File: src/rtl/chroni_vram_port_if.sv
// Signal bundle between chroni_vram_port, its two requesters (chroni video fetch,
// CPU bridge) and the VRAM macro. slave = responder view, master = environment view.
interface chroni_vram_port_if;
  logic [12:0] vid_addr;
  logic [7:0]  vid_addr_page;
  logic        vid_rd_req;
  logic [7:0]  vid_data_out;
  logic        vid_rd_ack;
  logic        cpu_req;
  logic        cpu_we;
  logic [20:0] cpu_addr;
  logic [7:0]  cpu_wdata;
  logic [7:0]  cpu_rdata;
  logic        cpu_ack;
  logic [20:0] mem_addr;
  logic        mem_re;
  logic        mem_we;
  logic [7:0]  mem_wdata;
  logic [7:0]  mem_rdata;

  modport slave (
    input  vid_addr, vid_addr_page, vid_rd_req,
    input  cpu_req, cpu_we, cpu_addr, cpu_wdata,
    input  mem_rdata,
    output vid_data_out, vid_rd_ack,
    output cpu_rdata, cpu_ack,
    output mem_addr, mem_re, mem_we, mem_wdata
  );

  modport master (
    output vid_addr, vid_addr_page, vid_rd_req,
    output cpu_req, cpu_we, cpu_addr, cpu_wdata,
    output mem_rdata,
    input  vid_data_out, vid_rd_ack,
    input  cpu_rdata, cpu_ack,
    input  mem_addr, mem_re, mem_we, mem_wdata
  );
endinterface

File: src/rtl/chroni_vram_port.sv
// VRAM responder: arbitrates chroni video fetches against CPU accesses and runs
// single-byte transactions on a fixed-latency synchronous VRAM.
module chroni_vram_port #(
  parameter int MEM_LATENCY      = 2,
  parameter int CPU_STARVE_LIMIT = 4
) (
  input logic               sys_clk,
  input logic               reset_n,
  chroni_vram_port_if.slave bus
);
  // state   | meaning
  // IDLE    | sample requests and arbitrate
  // RD_WAIT | mem_re issued, lat_cnt counting down to read data
  // WR      | mem_we issued, one settle cycle before the ack
  // ACK     | owner's ack high for one cycle, then turnaround to IDLE
  typedef enum logic [1:0] {IDLE, RD_WAIT, WR, ACK} state_t;

  localparam logic [2:0] RD_LAT     = 3'(MEM_LATENCY);
  localparam logic [3:0] STARVE_LIM = 4'(CPU_STARVE_LIMIT);

  state_t     state;
  logic [2:0] starve_cnt;
  logic [2:0] lat_cnt;
  logic       owner_cpu;
  logic       vid_win;

  assign vid_win = bus.vid_rd_req &&
                   (!bus.cpu_req || ({1'b0, starve_cnt} < STARVE_LIM));

  always_ff @(posedge sys_clk or negedge reset_n) begin
    if (!reset_n) begin
      state            <= IDLE;
      starve_cnt       <= '0;
      lat_cnt          <= '0;
      owner_cpu        <= 1'b0;
      bus.vid_data_out <= '0;
      bus.vid_rd_ack   <= 1'b0;
      bus.cpu_rdata    <= '0;
      bus.cpu_ack      <= 1'b0;
      bus.mem_addr     <= '0;
      bus.mem_re       <= 1'b0;
      bus.mem_we       <= 1'b0;
      bus.mem_wdata    <= '0;
    end else begin
      bus.mem_re     <= 1'b0;
      bus.mem_we     <= 1'b0;
      bus.vid_rd_ack <= 1'b0;
      bus.cpu_ack    <= 1'b0;
      case (state)
        IDLE: begin
          if (vid_win) begin
            owner_cpu    <= 1'b0;
            bus.mem_addr <= {bus.vid_addr_page, bus.vid_addr};
            bus.mem_re   <= 1'b1;
            lat_cnt      <= RD_LAT;
            state        <= RD_WAIT;
            if (!bus.cpu_req)
              starve_cnt <= '0;
            else if (starve_cnt != 3'd7)
              starve_cnt <= starve_cnt + 3'd1;
          end else if (bus.cpu_req) begin
            owner_cpu    <= 1'b1;
            starve_cnt   <= '0;
            bus.mem_addr <= bus.cpu_addr;
            if (bus.cpu_we) begin
              bus.mem_we    <= 1'b1;
              bus.mem_wdata <= bus.cpu_wdata;
              // one extra settle cycle puts the write ack two cycles after the strobe
              lat_cnt       <= 3'd1;
              state         <= WR;
            end else begin
              bus.mem_re <= 1'b1;
              lat_cnt    <= RD_LAT;
              state      <= RD_WAIT;
            end
          end else begin
            starve_cnt <= '0;
          end
        end
        RD_WAIT: begin
          if (lat_cnt == 3'd0) begin
            if (owner_cpu) begin
              bus.cpu_rdata <= bus.mem_rdata;
              bus.cpu_ack   <= 1'b1;
            end else begin
              bus.vid_data_out <= bus.mem_rdata;
              bus.vid_rd_ack   <= 1'b1;
            end
            state <= ACK;
          end else begin
            lat_cnt <= lat_cnt - 3'd1;
          end
        end
        WR: begin
          if (lat_cnt == 3'd0) begin
            bus.cpu_ack <= 1'b1;
            state       <= ACK;
          end else begin
            lat_cnt <= lat_cnt - 3'd1;
          end
        end
        ACK:     state <= IDLE;
        default: state <= IDLE;
      endcase
    end
  end
endmodule

File: src/flat_wrapper.sv
// flat-port wrapper written by rule: the top's interface ports become plain ports
module chroni_vram_port_flat 
#(
  parameter int MEM_LATENCY      = 2,
  parameter int CPU_STARVE_LIMIT = 4
)
  (sys_clk, reset_n, bus_vid_addr, bus_vid_addr_page, bus_vid_rd_req, bus_cpu_req, bus_cpu_we, bus_cpu_addr, bus_cpu_wdata, bus_mem_rdata, bus_vid_data_out, bus_vid_rd_ack, bus_cpu_rdata, bus_cpu_ack, bus_mem_addr, bus_mem_re, bus_mem_we, bus_mem_wdata);
  chroni_vram_port_if bus_i ();
  input logic sys_clk;
  input logic reset_n;
  input wire logic [$bits(bus_i.vid_addr)-1:0] bus_vid_addr;
  input wire logic [$bits(bus_i.vid_addr_page)-1:0] bus_vid_addr_page;
  input wire logic [$bits(bus_i.vid_rd_req)-1:0] bus_vid_rd_req;
  input wire logic [$bits(bus_i.cpu_req)-1:0] bus_cpu_req;
  input wire logic [$bits(bus_i.cpu_we)-1:0] bus_cpu_we;
  input wire logic [$bits(bus_i.cpu_addr)-1:0] bus_cpu_addr;
  input wire logic [$bits(bus_i.cpu_wdata)-1:0] bus_cpu_wdata;
  input wire logic [$bits(bus_i.mem_rdata)-1:0] bus_mem_rdata;
  output wire logic [$bits(bus_i.vid_data_out)-1:0] bus_vid_data_out;
  output wire logic [$bits(bus_i.vid_rd_ack)-1:0] bus_vid_rd_ack;
  output wire logic [$bits(bus_i.cpu_rdata)-1:0] bus_cpu_rdata;
  output wire logic [$bits(bus_i.cpu_ack)-1:0] bus_cpu_ack;
  output wire logic [$bits(bus_i.mem_addr)-1:0] bus_mem_addr;
  output wire logic [$bits(bus_i.mem_re)-1:0] bus_mem_re;
  output wire logic [$bits(bus_i.mem_we)-1:0] bus_mem_we;
  output wire logic [$bits(bus_i.mem_wdata)-1:0] bus_mem_wdata;
  assign bus_i.vid_addr = bus_vid_addr;
  assign bus_i.vid_addr_page = bus_vid_addr_page;
  assign bus_i.vid_rd_req = bus_vid_rd_req;
  assign bus_i.cpu_req = bus_cpu_req;
  assign bus_i.cpu_we = bus_cpu_we;
  assign bus_i.cpu_addr = bus_cpu_addr;
  assign bus_i.cpu_wdata = bus_cpu_wdata;
  assign bus_i.mem_rdata = bus_mem_rdata;
  assign bus_vid_data_out = bus_i.vid_data_out;
  assign bus_vid_rd_ack = bus_i.vid_rd_ack;
  assign bus_cpu_rdata = bus_i.cpu_rdata;
  assign bus_cpu_ack = bus_i.cpu_ack;
  assign bus_mem_addr = bus_i.mem_addr;
  assign bus_mem_re = bus_i.mem_re;
  assign bus_mem_we = bus_i.mem_we;
  assign bus_mem_wdata = bus_i.mem_wdata;
  chroni_vram_port #(.MEM_LATENCY(MEM_LATENCY), .CPU_STARVE_LIMIT(CPU_STARVE_LIMIT)) u_core (.sys_clk(sys_clk), .reset_n(reset_n), .bus(bus_i));
endmodule
File: config.mk
export PLATFORM = ihp-sg13g2
export DESIGN_NAME = chroni_vram_port_flat
export DESIGN_NICKNAME = d
export VERILOG_FILES = /design/src/rtl/chroni_vram_port_if.sv /design/src/rtl/chroni_vram_port.sv /design/src/flat_wrapper.sv
export SDC_FILE = /design/constraint.sdc
export NUM_CORES = 1
export LEC_CHECK = 0
export ABC_AREA = 1
export BUFFER_PORTS_ARGS = -buffer_cell sg13g2_buf_4
export CORE_ASPECT_RATIO = 0.6
export CORE_MARGIN = 25
export CORE_UTILIZATION = 35
export DETAILED_ROUTE_END_ITERATION = 7
export PLACE_DENSITY_LB_ADDON = 0.2
export SLEW_MARGIN = 40
export SYNTH_ARGS = -nofsm -noshare
export SYNTH_HDL_FRONTEND = slang
export SYNTH_SLANG_ARGS = --single-unit
File: constraint.sdc
create_clock -name sys_clk -period 2.48 [get_ports sys_clk]
set_input_delay 0.372 -clock sys_clk [delete_from_list [all_inputs] [get_ports sys_clk]]
set_output_delay 0.372 -clock sys_clk [all_outputs]
set_load 0.1 [all_outputs]
# Word level (Yosys, flattened, before mapping)
# Index checks and enable logic that the tools add are counted.
[classes] add_sub_neg=2 n_lt_le_gt_ge=1 n_eq_ne=8 muxes=32 bitwise_logic=2 n_reduce_logical=15
[ops] operator="$mux W21" count=2
[ops] operator="$mux W3" count=6
[ops] operator="$mux W1" count=16
[ops] operator="$mux W2" count=5
[ops] operator="$reduce_and A3 Y1" count=3
[ops] operator="$ne A3 B3 Y1 const B" count=2
[ops] operator="$pmux W2 S3" count=1
[ops] operator="$pmux W3 S2" count=1
[ops] operator="$reduce_and A2 Y1" count=3
[ops] operator="$eq A2 B2 Y1 const B" count=2
[ops] operator="$reduce_and A4 Y1" count=1
[ops] operator="$reduce_bool A2 Y1" count=2
[ops] operator="$add A3 B1 Y3 const B" count=1
[ops] operator="$logic_not A3 Y1" count=1
[ops] operator="$lt A3 B3 Y1 const B" count=1
[ops] operator="$ne A3 B2 Y1 const B" count=1
[ops] operator="$sub A3 B1 Y3 const B" count=1
[ops] operator="$eq A2 B1 Y1 const B" count=1
[ops] operator="$logic_not A2 Y1" count=1
[ops] operator="$ne A2 B1 Y1 const B" count=1
[ops] operator="$ne A2 B2 Y1 const B" count=1
[ops] operator="$not A1 Y1" count=2
[ops] operator="$pmux W1 S2" count=1
[ops] operator="$reduce_or A2 Y1" count=1
[ops] operator="other kinds (3)" count=3
[totals] reg_bits=58 output_inout_bits=49 wordCells=72

# Depth between registers and ports, before layout
# Gate-level depths: netlist (run 1).
[depth] depth_word=5 depth_mapped=8 mapped_depth_nobuf=7

# Worst setup path before layout (run 1)
# OpenSTA, ideal clock, no wires.
[synth_timing] path_type="input -> register" from="input port bus_cpu_req" to="register, netlist name u_core.bus.mem_addr[10]" t_arrival_ns=0.858 t_required_ns=2.352 path_slack_ns=1.494 cell_stages=7 path_buffers=2 path_cell_list="inv_1 -> nand2_1 -> nand2_1 -> buf_2 -> buf_4 -> a21oi_1 -> a22oi_1"
[synth_via] elab_chain_cells=5 word_cells_on_any_way=6 classes_between="1 x mux; 5 x reduce/logical"
[synth_lines] element="start: declaration" line="flat_wrapper.sv:14" text="input wire logic [$bits(bus_i.cpu_req)-1:0] bus_cpu_req;"
[synth_lines] element="$logic_not A1 Y1"
[synth_lines] element="$logic_or A1 B1 Y1" line="chroni_vram_port.sv:28" text="(!bus.cpu_req || ({1'b0, starve_cnt} < STARVE_LIM));"
[synth_lines] element="$logic_and A1 B1 Y1" line="chroni_vram_port.sv:27" text="assign vid_win = bus.vid_rd_req &&"
[synth_lines] element="$reduce_bool A2 Y1 (no line)"
[synth_lines] element="$reduce_and A2 Y1 (no line)"
# Several ways; a longest one is shown, not always the timed one.
# A chain may end at the register's enable or synchronous reset.

# Worst setup path in the final report (run 1)
[layout_timing] from="register u_core.state[1]" to="register, netlist name u_core.bus.mem_addr[2]"
[layout_via] elab_chain_cells=2
[layout_lines] element="start: declaration" line="chroni_vram_port.sv:21" text="state_t state;"
[layout_lines] element="start signal: assignment" line="chroni_vram_port.sv:32" text="state <= IDLE;"
[layout_lines] element="start signal: assignment" line="chroni_vram_port.sv:56" text="state <= RD_WAIT;"
[layout_lines] element="start signal: assignment" line="chroni_vram_port.sv:70" text="state <= WR;"
[layout_lines] element="$logic_not A2 Y1" line="chroni_vram_port.sv:49" text="case (state)"
[layout_lines] element="$reduce_and A2 Y1 (no line)"
# Every way passes these cells.

==> results of run 1 <==
[cells in the final DEF (no fill, tap or decap)]
cell	synthesis	final
nand2_2	1	1
a21oi_1	27	27
o21ai_1	18	18
buf_16	0	16
inv_1	40	46
nor3_1	1	1
buf_8	0	1
nor2_2	2	2
nor2_1	4	4
xor2_1	1	1
nand2b_1	1	1
nand3_1	6	6
nor2b_1	1	1
xnor2_1	1	1
nand2_1	91	91
a22oi_1	22	22
buf_1	6	25
dfrbpq_1	58	58
buf_4	3	111
nand4_1	1	1
[cells in the mapped netlist (all sizes together) (6+ instances only)]
cell type	n
a22oi	22
nand3	6
dfrbpq	58
buf	14
nor2	6
a21oi	27
nand2	92
o21ai	18
inv	40
[worst max-delay path: cells and delay by family, from the launching register on]
kind / cells / cell delay, ns
AO/OA/AOI/OAI: 2 / 0.15
flip-flops: 1 / 0.20
buffers and inverters: 3 / 0.46
AND/OR/NAND/NOR: 2 / 0.28
[sequential cells by signal, indices dropped and copies added, names as in the netlist, 2 cells and up]
register / cells
u_core.bus.mem_addr: 21
u_core.bus.cpu_rdata: 8
u_core.bus.mem_wdata: 8
u_core.bus.vid_data_out: 8
u_core.lat_cnt: 3
u_core.starve_cnt: 3
u_core.state: 2
[through the flow]
step                      hold slack, ns  cell area [sq um]  std cells
final                              0.242               7130        434
after CTS                          0.225               7130        434
after global placement             0.281               6340        411
after global routing               0.216               7130        434
after detailed placement           0.283               6340        411
after floorplan                    0.260               4680        289
[cell type report]
| class | count | area (sq um) | area share, % |
|---|---|---|---|
| multi-input cells | 177 | 1490 | 20.9 |
| repair buffers | 136 | 1790 | 25.2 |
| clock buffers | 17 | 749 | 10.5 |
| flip-flops and latches | 58 | 2840 | 39.9 |
| inverters | 40 | 218 | 3.06 |
| clock inverters | 6 | 32.7 | 0.458 |
[worst paths after layout]
kind	start	to	slack (ns)	cells past startpoint
setup / recovery	u_core.state[1]$_DFFE_PN0P_	u_core.bus.mem_addr[2]$_DFFE_PN0P_	1.25	7
hold / removal	bus_cpu_wdata[7]	u_core.bus.mem_wdata[7]$_DFFE_PN0P_	0.24	3
setup reg to reg	u_core.state[1]$_DFFE_PN0P_	u_core.bus.mem_addr[2]$_DFFE_PN0P_	1.25	7
hold reg to reg	u_core.bus.vid_data_out[2]$_DFFE_PN0P_	u_core.bus.vid_data_out[2]$_DFFE_PN0P_	0.29	2
max in group asynchronous	reset_n	u_core.bus.vid_data_out[1]$_DFFE_PN0P_	1.66	3
min in group asynchronous	reset_n	u_core.bus.vid_data_out[5]$_DFFE_PN0P_	0.28	1
[logic make-up (layout without fill, tap and decap cells)]
family          count (synthesis)  count (layout)  share of synthesized area [%]
flops                          58              58                           60.7
buf+inv                        54             199                           7.48
xor+xnor                        2               2                          0.620
compound gates                 67              67                           13.8
simple gates                  108             108                           17.4
[where the power goes]
group	internal [mW]	total [mW]	switching, mW
sequential	1.86	2.02	0.154
combinational	0.639	2.38	1.74
clock	0.970	1.32	0.355
[layer usage]
layer / GRT usage (%) / wire length, microns
Metal3: 9.37 / 5160
Metal2: 13.5 / 6170
Metal4: 0 / 84
Metal5: 0 / 0
==> run summary, run 1 <==
Root Buffer: buf_8
Final Hold Viols: 0
first-pass GRT wire length: 17.2 mm
Synth top area share: 60.7%
Clock Latency Late Sink: 0.29 ns
DIE HEIGHT: 140 microns
clk_skew: 0.0116 ns
number of warnings issued by yosys: 1
Design Power: 5.72 mW
Worst Setup End Kind: flop
unrepaired setup endpoints after global routing: no
Via Count: 2324
Highest Clock Rate: 814 MHz
setup ws final: 1.25 ns
GRT Util Overall: 5.61%
Rel. slew slack: 81.8%
Final TNS setup: 0 ns
Synth cell types: 19
final setup violation count: 0
Final ANT Viol Nets: 0
CTS tree: done
Most used DFF post-synth: dfrbpq_1
failing checks: fanout limit
synthesized area per cell: 16.2 sq um
IO Count: 112
GPL Wtd Cong: 0.551
Synth Cell Area: 4680 sq um
max-cap check violation count: 0
min-delay worst type: input port to flop
Max Slew Vio Count: 0
startpoint types: flop
share of post-route cells with drive strength above 1: 30.2%
crit path DAT: 1.39 ns
Mapped Nets: 352
post-synthesis instance total: 289
critical path class: flop to flop
Max clock buf depth: 2
fillers: 707
total grt overflow: 0
area growth from synthesis to layout: 52.2%
Final period util: 49.5%
synth top area cells: dfrbpq_1, nand2_1, a21oi_1, a22oi_1, inv_1
cell mode on critical path: buf_1
Starting DRT DRC Count: 94
Die ar.: 27800 sq um
DP Worst Slack: 0.998 ns
hold buffers post-CTS: 0
vias in the first global route: 2521
chip width: 199 microns
pwr/cell area: 803 nW/um^2
post-layout util: 55.1%
vias per inst: 5.35
core area: 12900 sq um
Max VDD drop: 14000 uV
initial antenna violation count: 0
port bufs: 111
Worst Path Max Fanout: 8
n_taps: 0
Slowest Stage Delay on Critical Path: 0.20 ns
row count: 23
htree depth: 4
worst slew pin tran: 0.457 ns
largest net degree at the start of global routing: 17
Pre-antenna DRT Iters: 4
Crit path required time: 2.64 ns
Antenna Diode Count: 0
worst-path cell with the longest stage delay: dfrbpq_1
CP Cell Sequence: nor2_2, nand2_1, buf_1, buf_1, buf_1, a21oi_1, a22oi_1
initial cell density of the core: 36.2%
status: finished, violations left
TritonCTS Buffers: 17
cell taking the most area after synthesis: dfrbpq_1
Post-Route WL: 11.4 mm
#FFs+latches synth: 58
Resized cells post-CTS: 0
CTS clk-pin slew, worst paths: 0.03 ns
pins over their fanout limit: 1
routed len/inst: 26.3 microns
sequential element share of the synthesized area: 60.7%
CTS sink cnt: 58
Pleak: 426 nW
HPWL Detailed: 9.51 mm
NumNets Final: 493
post-route minimum period: 1.23 ns
Setup Fix Bufs, Post-CTS: 0
DRC viols: 0
Note: power is estimated with default switching activity, not from simulation.
==> inputs of run 2 (changes only) <==
--- a/config.mk
+++ b/config.mk
@@ -5,7 +5,7 @@
 export SDC_FILE = /design/constraint.sdc
 export NUM_CORES = 1
 export LEC_CHECK = 0
-export ABC_AREA = 1
+export ABC_AREA = 0
 export BUFFER_PORTS_ARGS = -buffer_cell sg13g2_buf_4
 export CORE_ASPECT_RATIO = 0.6
 export CORE_MARGIN = 25
==> constraint.sdc (replaced) <==
create_clock -name sys_clk -period 1.1 [get_ports sys_clk]
set_input_delay 0.165 -clock sys_clk [delete_from_list [all_inputs] [get_ports sys_clk]]
set_output_delay 0.165 -clock sys_clk [all_outputs]
set_load 0.1 [all_outputs]
==> run 2 against run 1 <==
  * The flow still finishes with violations (fanout limit)
  * Global-route usage down 0.34 points
  * Via count fell by 20%
  * Final area increased by 1.8%
  * Die area rose by 0.51%
  * Sequential power rose by 130%
  * Utilization up 0.80 points
  * Non-clock buffer count increased by 5
  * Critical path type unchanged
  * Highest routed layer unchanged
==> run summary, run 2 <==
status: finished, violations left
failing checks: fanout limit
Synth cell types: 30 (+11)
R2R depth: 5 (-2)
most flop-heavy register: u_core.bus.mem_addr
Worst Setup End Kind: flop
Worst Hold End: u_core.bus.mem_re$_DFF_PN0_
Post-synth top cells: mux2_1, dfrbpq_1, o21ai_1
Design Area, Final: 7250 sq um (+1.8%)
number of warnings issued by yosys: 1 (unchanged)
vias in the first global route: 2159 (-14%)
Worst Path Max Fanout: 8 (unchanged)
post-route minimum period: 1.01 ns (-0.219 ns)
Mapped Nets: 251 (-29%)
n_taps: 0 (unchanged)
chip width: 200 microns (+0.28%)
Most used DFF post-synth: dfrbpq_1
Final period util: 91.8% (+42 points)
DRC viols: 0 (unchanged)
synth top area cells: dfrbpq_1, mux2_1, o21ai_1, buf_8, buf_4
max reg flops: 21 (unchanged)
initial antenna violation count: 0 (unchanged)
largest net degree at the start of global routing: 17 (unchanged)
most frequent cells in the layout: buf_4, mux2_1, dfrbpq_1, buf_1, buf_16
HPWL Detailed: 8.71 mm (-8.3%)
startpoint types: flop
hold buffers post-CTS: 0 (unchanged)
row count: 23 (unchanged)
worst-path cell with the longest stage delay: dfrbpq_1
Slowest Stage Delay on Critical Path: 0.19 ns (about the same)
Flop pwr share: 34.8% (-0.4 points)
GPL Wtd Cong: 0.573 (+4.1%)
cell taking the most area after synthesis: dfrbpq_1
pwr/cell area: 1800 nW/um^2 (+120%)
post-layout util: 55.9% (+0.80 points)
Synth Cell Area: 4720 sq um (+0.74%)
leading cell type in the layout, fill and taps excluded: buf_4
final setup violation count: 0 (unchanged)
synthesized area per cell: 25.1 sq um (+55%)
Max Slew Vio Count: 0 (unchanged)
vias per inst: 5.43 (+1.3%)
Switching Fraction: 37.2% (-2.1 points)
IO Count: 112 (unchanged)
cell family with most CP delay: multiplexers
mux contribution to synthesized area: 25.8% (+26 points)
CP Depth: 5 (-2)
simple-gate share of the synthesized area: 6.92% (-10 points)
switching pwr: 4.87 mW (+120%)
Final ANT Viol Nets: 0 (unchanged)
Root Buffer: buf_8
min-delay worst type: input port to flop
cell mode on critical path: mux2_1
Hold Path Origin: bus_cpu_we
TritonCTS Buffers: 17 (unchanged)
unrepaired setup endpoints after global routing: no
Pre-antenna DRT Iters: 4 (unchanged)
max-cap check violation count: 0 (unchanged)
Placed Instances: 319 (-22%)
Setup Fix Bufs, Post-CTS: 0 (unchanged)
post-synthesis instance total: 188 (-35%)
Logic pwr share: 42.4% (+0.8 points)
XOR/XNOR Fraction of Synth Area: 0% (-0.62 points)
Pint: 8.21 mW (+140%)
Max clock buf depth: 2 (unchanged)
clk_skew: 0.00510 ns (-0.00652 ns)
routed len/inst: 30.7 microns (+17%)
GRT Util Overall: 5.26% (-0.34 points)
Rel. slew slack: 90.7% (+9.0 points)
#FFs+latches synth: 58 (unchanged)
sequential element share of the synthesized area: 60.2% (-0.45 points)
Synth top area share: 60.2% (-0.45 points)
Via Count: 1856 (-20%)
Pleak: 435 nW (+2.1%)
Die ar.: 28000 sq um (+0.51%)
port bufs: 111 (unchanged)
Post-Place Cell Area: 6450 sq um (+1.7%)
Worst Hold Path Cells: 2 (-1)
Reg-to-Reg End: u_core.bus.mem_addr[13]$_DFFE_PN0P_
WP buf/inv: 1 (-2)
reg-to-reg critical path startpoint: u_core.starve_cnt[2]$_DFFE_PN0P_
dominant cell by count in the synthesized netlist: mux2_1
DIE HEIGHT: 140 microns (+0.23%)
R2R setup slack: 0.09 ns (-1.16 ns)
fillers: 661 (-6.5%)
Starting DRT DRC Count: 63 (-33%)
core area: 13000 sq um (+0.32%)
Antenna Diode Count: 0 (unchanged)
Crit path required time: 1.27 ns (-1.37 ns)
CTS clk-pin slew, worst paths: 0.03 ns (about the same)
main combinational cell family by area after synthesis: multiplexers
CTS sink cnt: 58 (unchanged)
Final Hold Viols: 0 (unchanged)
Final Hold Slack: 0.0387 ns (-0.203 ns)
crit path DAT: 1.18 ns (-0.21 ns)
pins over their fanout limit: 1 (unchanged)
Non-Filler Instances: 342 (-21%)
total grt overflow: 0 (unchanged)
CP Cell Sequence: nand2_1, and2_1, buf_4, mux2_1, mux2_1
Clock Latency Late Sink: 0.29 ns (about the same)
post-synthesis compound-gate area fraction: 3.42% (-10 points)
NumNets Final: 401 (-19%)
worst slew pin tran: 0.232 ns (-0.225 ns)
htree depth: 4 (unchanged)
Post-Route WL: 10.5 mm (-8.2%)
Max VDD drop: 11500 uV (-18%)
Highest Clock Rate: 991 MHz (+22%)
first-pass GRT wire length: 15.8 mm (-8.0%)
initial cell density of the core: 36.3% (+0.15 points)
share of post-route cells with drive strength above 1: 42.7% (+13 points)
area growth from synthesis to layout: 53.7%
Clock power frac: 22.7% (-0.4 points)
CTS tree: done
critical path class: flop to flop
==> run 2: cell types whose count changed after synthesis, sizes merged, moves of 9 or more <==
| cell | previous run | this run |
|---|---|---|
| o21ai | 18 | 9 |
| nand2 | 92 | 6 |
| inv | 40 | 4 |
| mux2 | 0 | 67 |
| a22oi | 22 | 2 |
| a21oi | 27 | 2 |
==> run 2: through the flow <==
step                total power, mW  TNS (ns)  setup slack, ns
floorplan                      8.60         0           0.0894
global placement               10.2         0           0.0211
detailed placement             10.2   -0.0107         -0.00524
CTS                            13.2         0           0.0146
global route                   13.6         0           0.0106
finish                         13.1         0           0.0905
==> run 2: layer usage <==
layer	track usage, %	wire, microns
Metal2	11.7	5330
Metal3	9.53	5140
Metal4	0	18
Metal5	0	0
==> run 2: worst register-to-register path, delay by kind of cell (launching register included) <==
kind | cells | stage delay, ns
buf+inv | 1 | 0.18
simple gates | 2 | 0.25
mux | 2 | 0.28
flops | 1 | 0.19
==> run 2: kinds of logic after synthesis <==
logic type	after synthesis
buffers and inverters	14
multiplexers	67
flip-flops	58
AO/OA/AOI/OAI	16
AND/OR/NAND/NOR	33
==> run 2: power groups by stage <==
stage	Combinational (mW)	Sequential, mW	Clock [mW]
2_1_floorplan	1.19	7.41	0
3_3_place_gp	5.60	4.58	0
3_5_place_dp	5.60	4.58	0
4_1_cts	5.61	4.57	3.02
5_1_grt	5.79	4.66	3.12
6_report	5.55	4.56	2.97
==> run 2: worst max-delay path by stage <==
stage	from	endpoint	slack, ns
after floorplan	u_core.lat_cnt[1]$_DFFE_PN0P_	u_core.bus.cpu_rdata[0]$_DFFE_PN0P_	0.09
final	u_core.starve_cnt[2]$_DFFE_PN0P_	u_core.bus.mem_addr[13]$_DFFE_PN0P_	0.09
after global placement	bus_cpu_req	u_core.bus.mem_addr[11]$_DFFE_PN0P_	0.02
after global routing	u_core.state[1]$_DFFE_PN0P_	u_core.bus.vid_data_out[6]$_DFFE_PN0P_	0.01
after detailed placement	bus_cpu_req	u_core.bus.mem_addr[15]$_DFFE_PN0P_	-0.005
after CTS	u_core.starve_cnt[2]$_DFFE_PN0P_	u_core.bus.mem_addr[7]$_DFFE_PN0P_	0.01
==> run 2: what timing repair did <==
item	CTS	global route
endpoints found under the hold margin	0	0
setup endpoints to repair	0	12
resized for setup	0	3
==> run 2: layout make-up <==
cell class	count	area, sq um	area share (%)
flip-flops and latches	58	2840	39.2
repair buffers	141	1900	26.2
multi-input cells	116	1710	23.5
clock buffers	17	749	10.3
clock inverters	6	32.7	0.450
inverters	4	21.8	0.300
==> inputs of run 3 (changes only) <==
--- a/config.mk
+++ b/config.mk
@@ -11,6 +11,7 @@
 export CORE_MARGIN = 25
 export CORE_UTILIZATION = 35
 export DETAILED_ROUTE_END_ITERATION = 7
+export MAX_ROUTING_LAYER = Metal4
 export PLACE_DENSITY_LB_ADDON = 0.2
 export SLEW_MARGIN = 40
 export SYNTH_ARGS = -nofsm -noshare
==> run 3 against run 2 <==
  * The run still ends with fanout limit unresolved
  * Count of clock-buffer cells in the layout is the same
  * Combinational power is essentially flat
  * Via count shrank 0.86%
  * Final area is the same
  * Critical path depth is the same
  * Clock power is essentially flat
  * Sequential cell count is the same
  * Largest cell class unchanged
  * Largest power group unchanged
==> run summary, run 3 (synthesized netlist as in run 2, its figures left out) <==
status: finished, violations left
failing checks: fanout limit
CTS sink cnt: 58 (unchanged)
Crit path required time: 1.27 ns (about the same)
htree depth: 4 (unchanged)
vias per inst: 5.38 (-0.86%)
cell mode on critical path: mux2_1
pins over their fanout limit: 1 (unchanged)
DIE HEIGHT: 140 microns (unchanged)
most frequent cells in the layout: buf_4, mux2_1, dfrbpq_1, buf_1, buf_16
leading cell type in the layout, fill and taps excluded: buf_4
core area: 13000 sq um (unchanged)
DR top layer: Metal4
Metal3 routed WL: 5.16 mm (+0.39%)
initial antenna violation count: 0 (unchanged)
most flop-heavy register: u_core.bus.mem_addr
initial cell density of the core: 36.3% (unchanged)
largest net degree at the start of global routing: 17 (unchanged)
Max clock buf depth: 2 (unchanged)
Final period util: 93.6% (+1.9 points)
Final Hold Slack: 0.0391 ns (+0.000375 ns)
clk_skew: 0.00712 ns (+0.00202 ns)
max-cap check violation count: 0 (unchanged)
GPL Wtd Cong: 0.716 (+25%)
Root Buffer: buf_8
pwr/cell area: 1800 nW/um^2 (about the same)
Post-Route WL: 10.5 mm (unchanged)
Worst Setup End Kind: flop
HPWL Detailed: 8.71 mm (unchanged)
Highest Clock Rate: 971 MHz (-2.0%)
startpoint types: flop
wire length on Metal2: 5.29 mm (-0.75%)
worst-path cell with the longest stage delay: and2_1
Pleak: 435 nW (unchanged)
max reg flops: 21 (unchanged)
Pre-antenna DRT Iters: 4 (unchanged)
area growth from synthesis to layout: 53.7% (unchanged)
first-pass GRT wire length: 15.8 mm (-0.18%)
vias in the first global route: 2174 (+0.69%)
area of the multi-input gates: 1710 sq um (unchanged)
DRC viols: 0 (unchanged)
n_taps: 0 (unchanged)
fillers: 661 (unchanged)
Antenna Diode Count: 0 (unchanged)
IO Count: 112 (unchanged)
Routed Metal4 length: 37 microns (+110%)
TritonCTS Buffers: 17 (unchanged)
Via Count: 1840 (-0.86%)
Max Slew Vio Count: 0 (unchanged)
Rel. slew slack: 90.7% (about the same)
WP buf/inv: 1 (unchanged)
share of post-route cells with drive strength above 1: 42.7% (unchanged)
final setup violation count: 0 (unchanged)
Slowest Stage Delay on Critical Path: 0.20 ns (about the same)
cell family with most CP delay: multiplexers
Die ar.: 28000 sq um (unchanged)
unrepaired setup endpoints after global routing: no
hold buffers post-CTS: 0 (unchanged)
Final Hold Viols: 0 (unchanged)
Final TNS setup: 0 ns (unchanged)
GRT Util Overall: 7.28% (+2.0 points)
worst slew pin tran: 0.234 ns (+0.00167 ns)
Starting DRT DRC Count: 65 (+3.2%)
critical path class: flop to flop
CTS clk-pin slew, worst paths: 0.03 ns (about the same)
CP Cell Sequence: nand2_1, and2_1, buf_4, mux2_1, mux2_1
chip width: 200 microns (unchanged)
Max VDD drop: 11500 uV (-0.26%)
R2R setup slack: 0.07 ns (-0.02 ns)
post-layout util: 55.9% (unchanged)
crit path DAT: 1.20 ns (+0.02 ns)
port bufs: 111 (unchanged)
Clock Latency Late Sink: 0.29 ns (about the same)
FF/Latch Area: 2840 sq um (unchanged)
post-route minimum period: 1.03 ns (+0.0206 ns)
routed len/inst: 30.7 microns (unchanged)
min-delay worst type: input port to flop
Final ANT Viol Nets: 0 (unchanged)
NumNets Final: 401 (unchanged)
row count: 23 (unchanged)
CTS tree: done
Worst Path Max Fanout: 8 (unchanged)
total grt overflow: 0 (unchanged)
## run 3: cell counts in the layout (fill, tap and decap cells not counted)
Identical to the previous run, type by type.
## run 3: worst reg2reg max path, delay by kind of cell, from the launching register on
kind | cells | stage delay [ns]
buffers and inverters | 1 | 0.19
flip-flops | 1 | 0.19
AND/OR/NAND/NOR | 2 | 0.26
multiplexers | 2 | 0.28
## run 3: final cells by class
type	instances	area share [%]
sequential	58	39.2
timing repair buffer	141	26.2
multi-input combinational	116	23.5
clock buffer	17	10.3
clock inverter	6	0.450
inverter	4	0.300
## run 3: final timing paths
check,startpoint,cells past startpoint,endpoint
max,u_core.starve_cnt[2]$_DFFE_PN0P_,5,u_core.bus.mem_addr[13]$_DFFE_PN0P_
max reg2reg,u_core.starve_cnt[2]$_DFFE_PN0P_,5,u_core.bus.mem_addr[13]$_DFFE_PN0P_
max in group asynchronous,reset_n,3,u_core.bus.mem_addr[2]$_DFFE_PN0P_
min in group asynchronous,reset_n,1,u_core.bus.cpu_rdata[0]$_DFFE_PN0P_
min,bus_cpu_we,2,u_core.bus.mem_re$_DFF_PN0_
min reg2reg,u_core.lat_cnt[2]$_DFFE_PN0P_,1,u_core.lat_cnt[2]$_DFFE_PN0P_
## run 3: layer usage
layer	vias up	global-route usage, %
Metal3	4	9.64
Metal2	815	11.5
Metal1	1021	-
Metal5	-	-
Metal4	0	0
## run 3: repair_timing
action	4_1_cts	5_1_grt
setup buffers	0	0
endpoints found under the setup margin	0	16
resized for setup	0	3
## run 3: per-stage QoR
stage,setup WS [ns],cells,instance area (sq um),total power [mW]
final,0.0699,342,7250,13.1
after global routing,0.0144,342,7250,13.6
after CTS,0.0146,342,7240,13.2
after detailed placement,-0.00524,319,6450,10.2
after global placement,0.0211,319,6450,10.2
after floorplan,0.0894,188,4720,8.60
## run 3: power breakdown
group / internal [mW] / switching, mW
clock network: 2.18 / 0.785
registers: 4.20 / 0.350
logic: 1.83 / 3.73
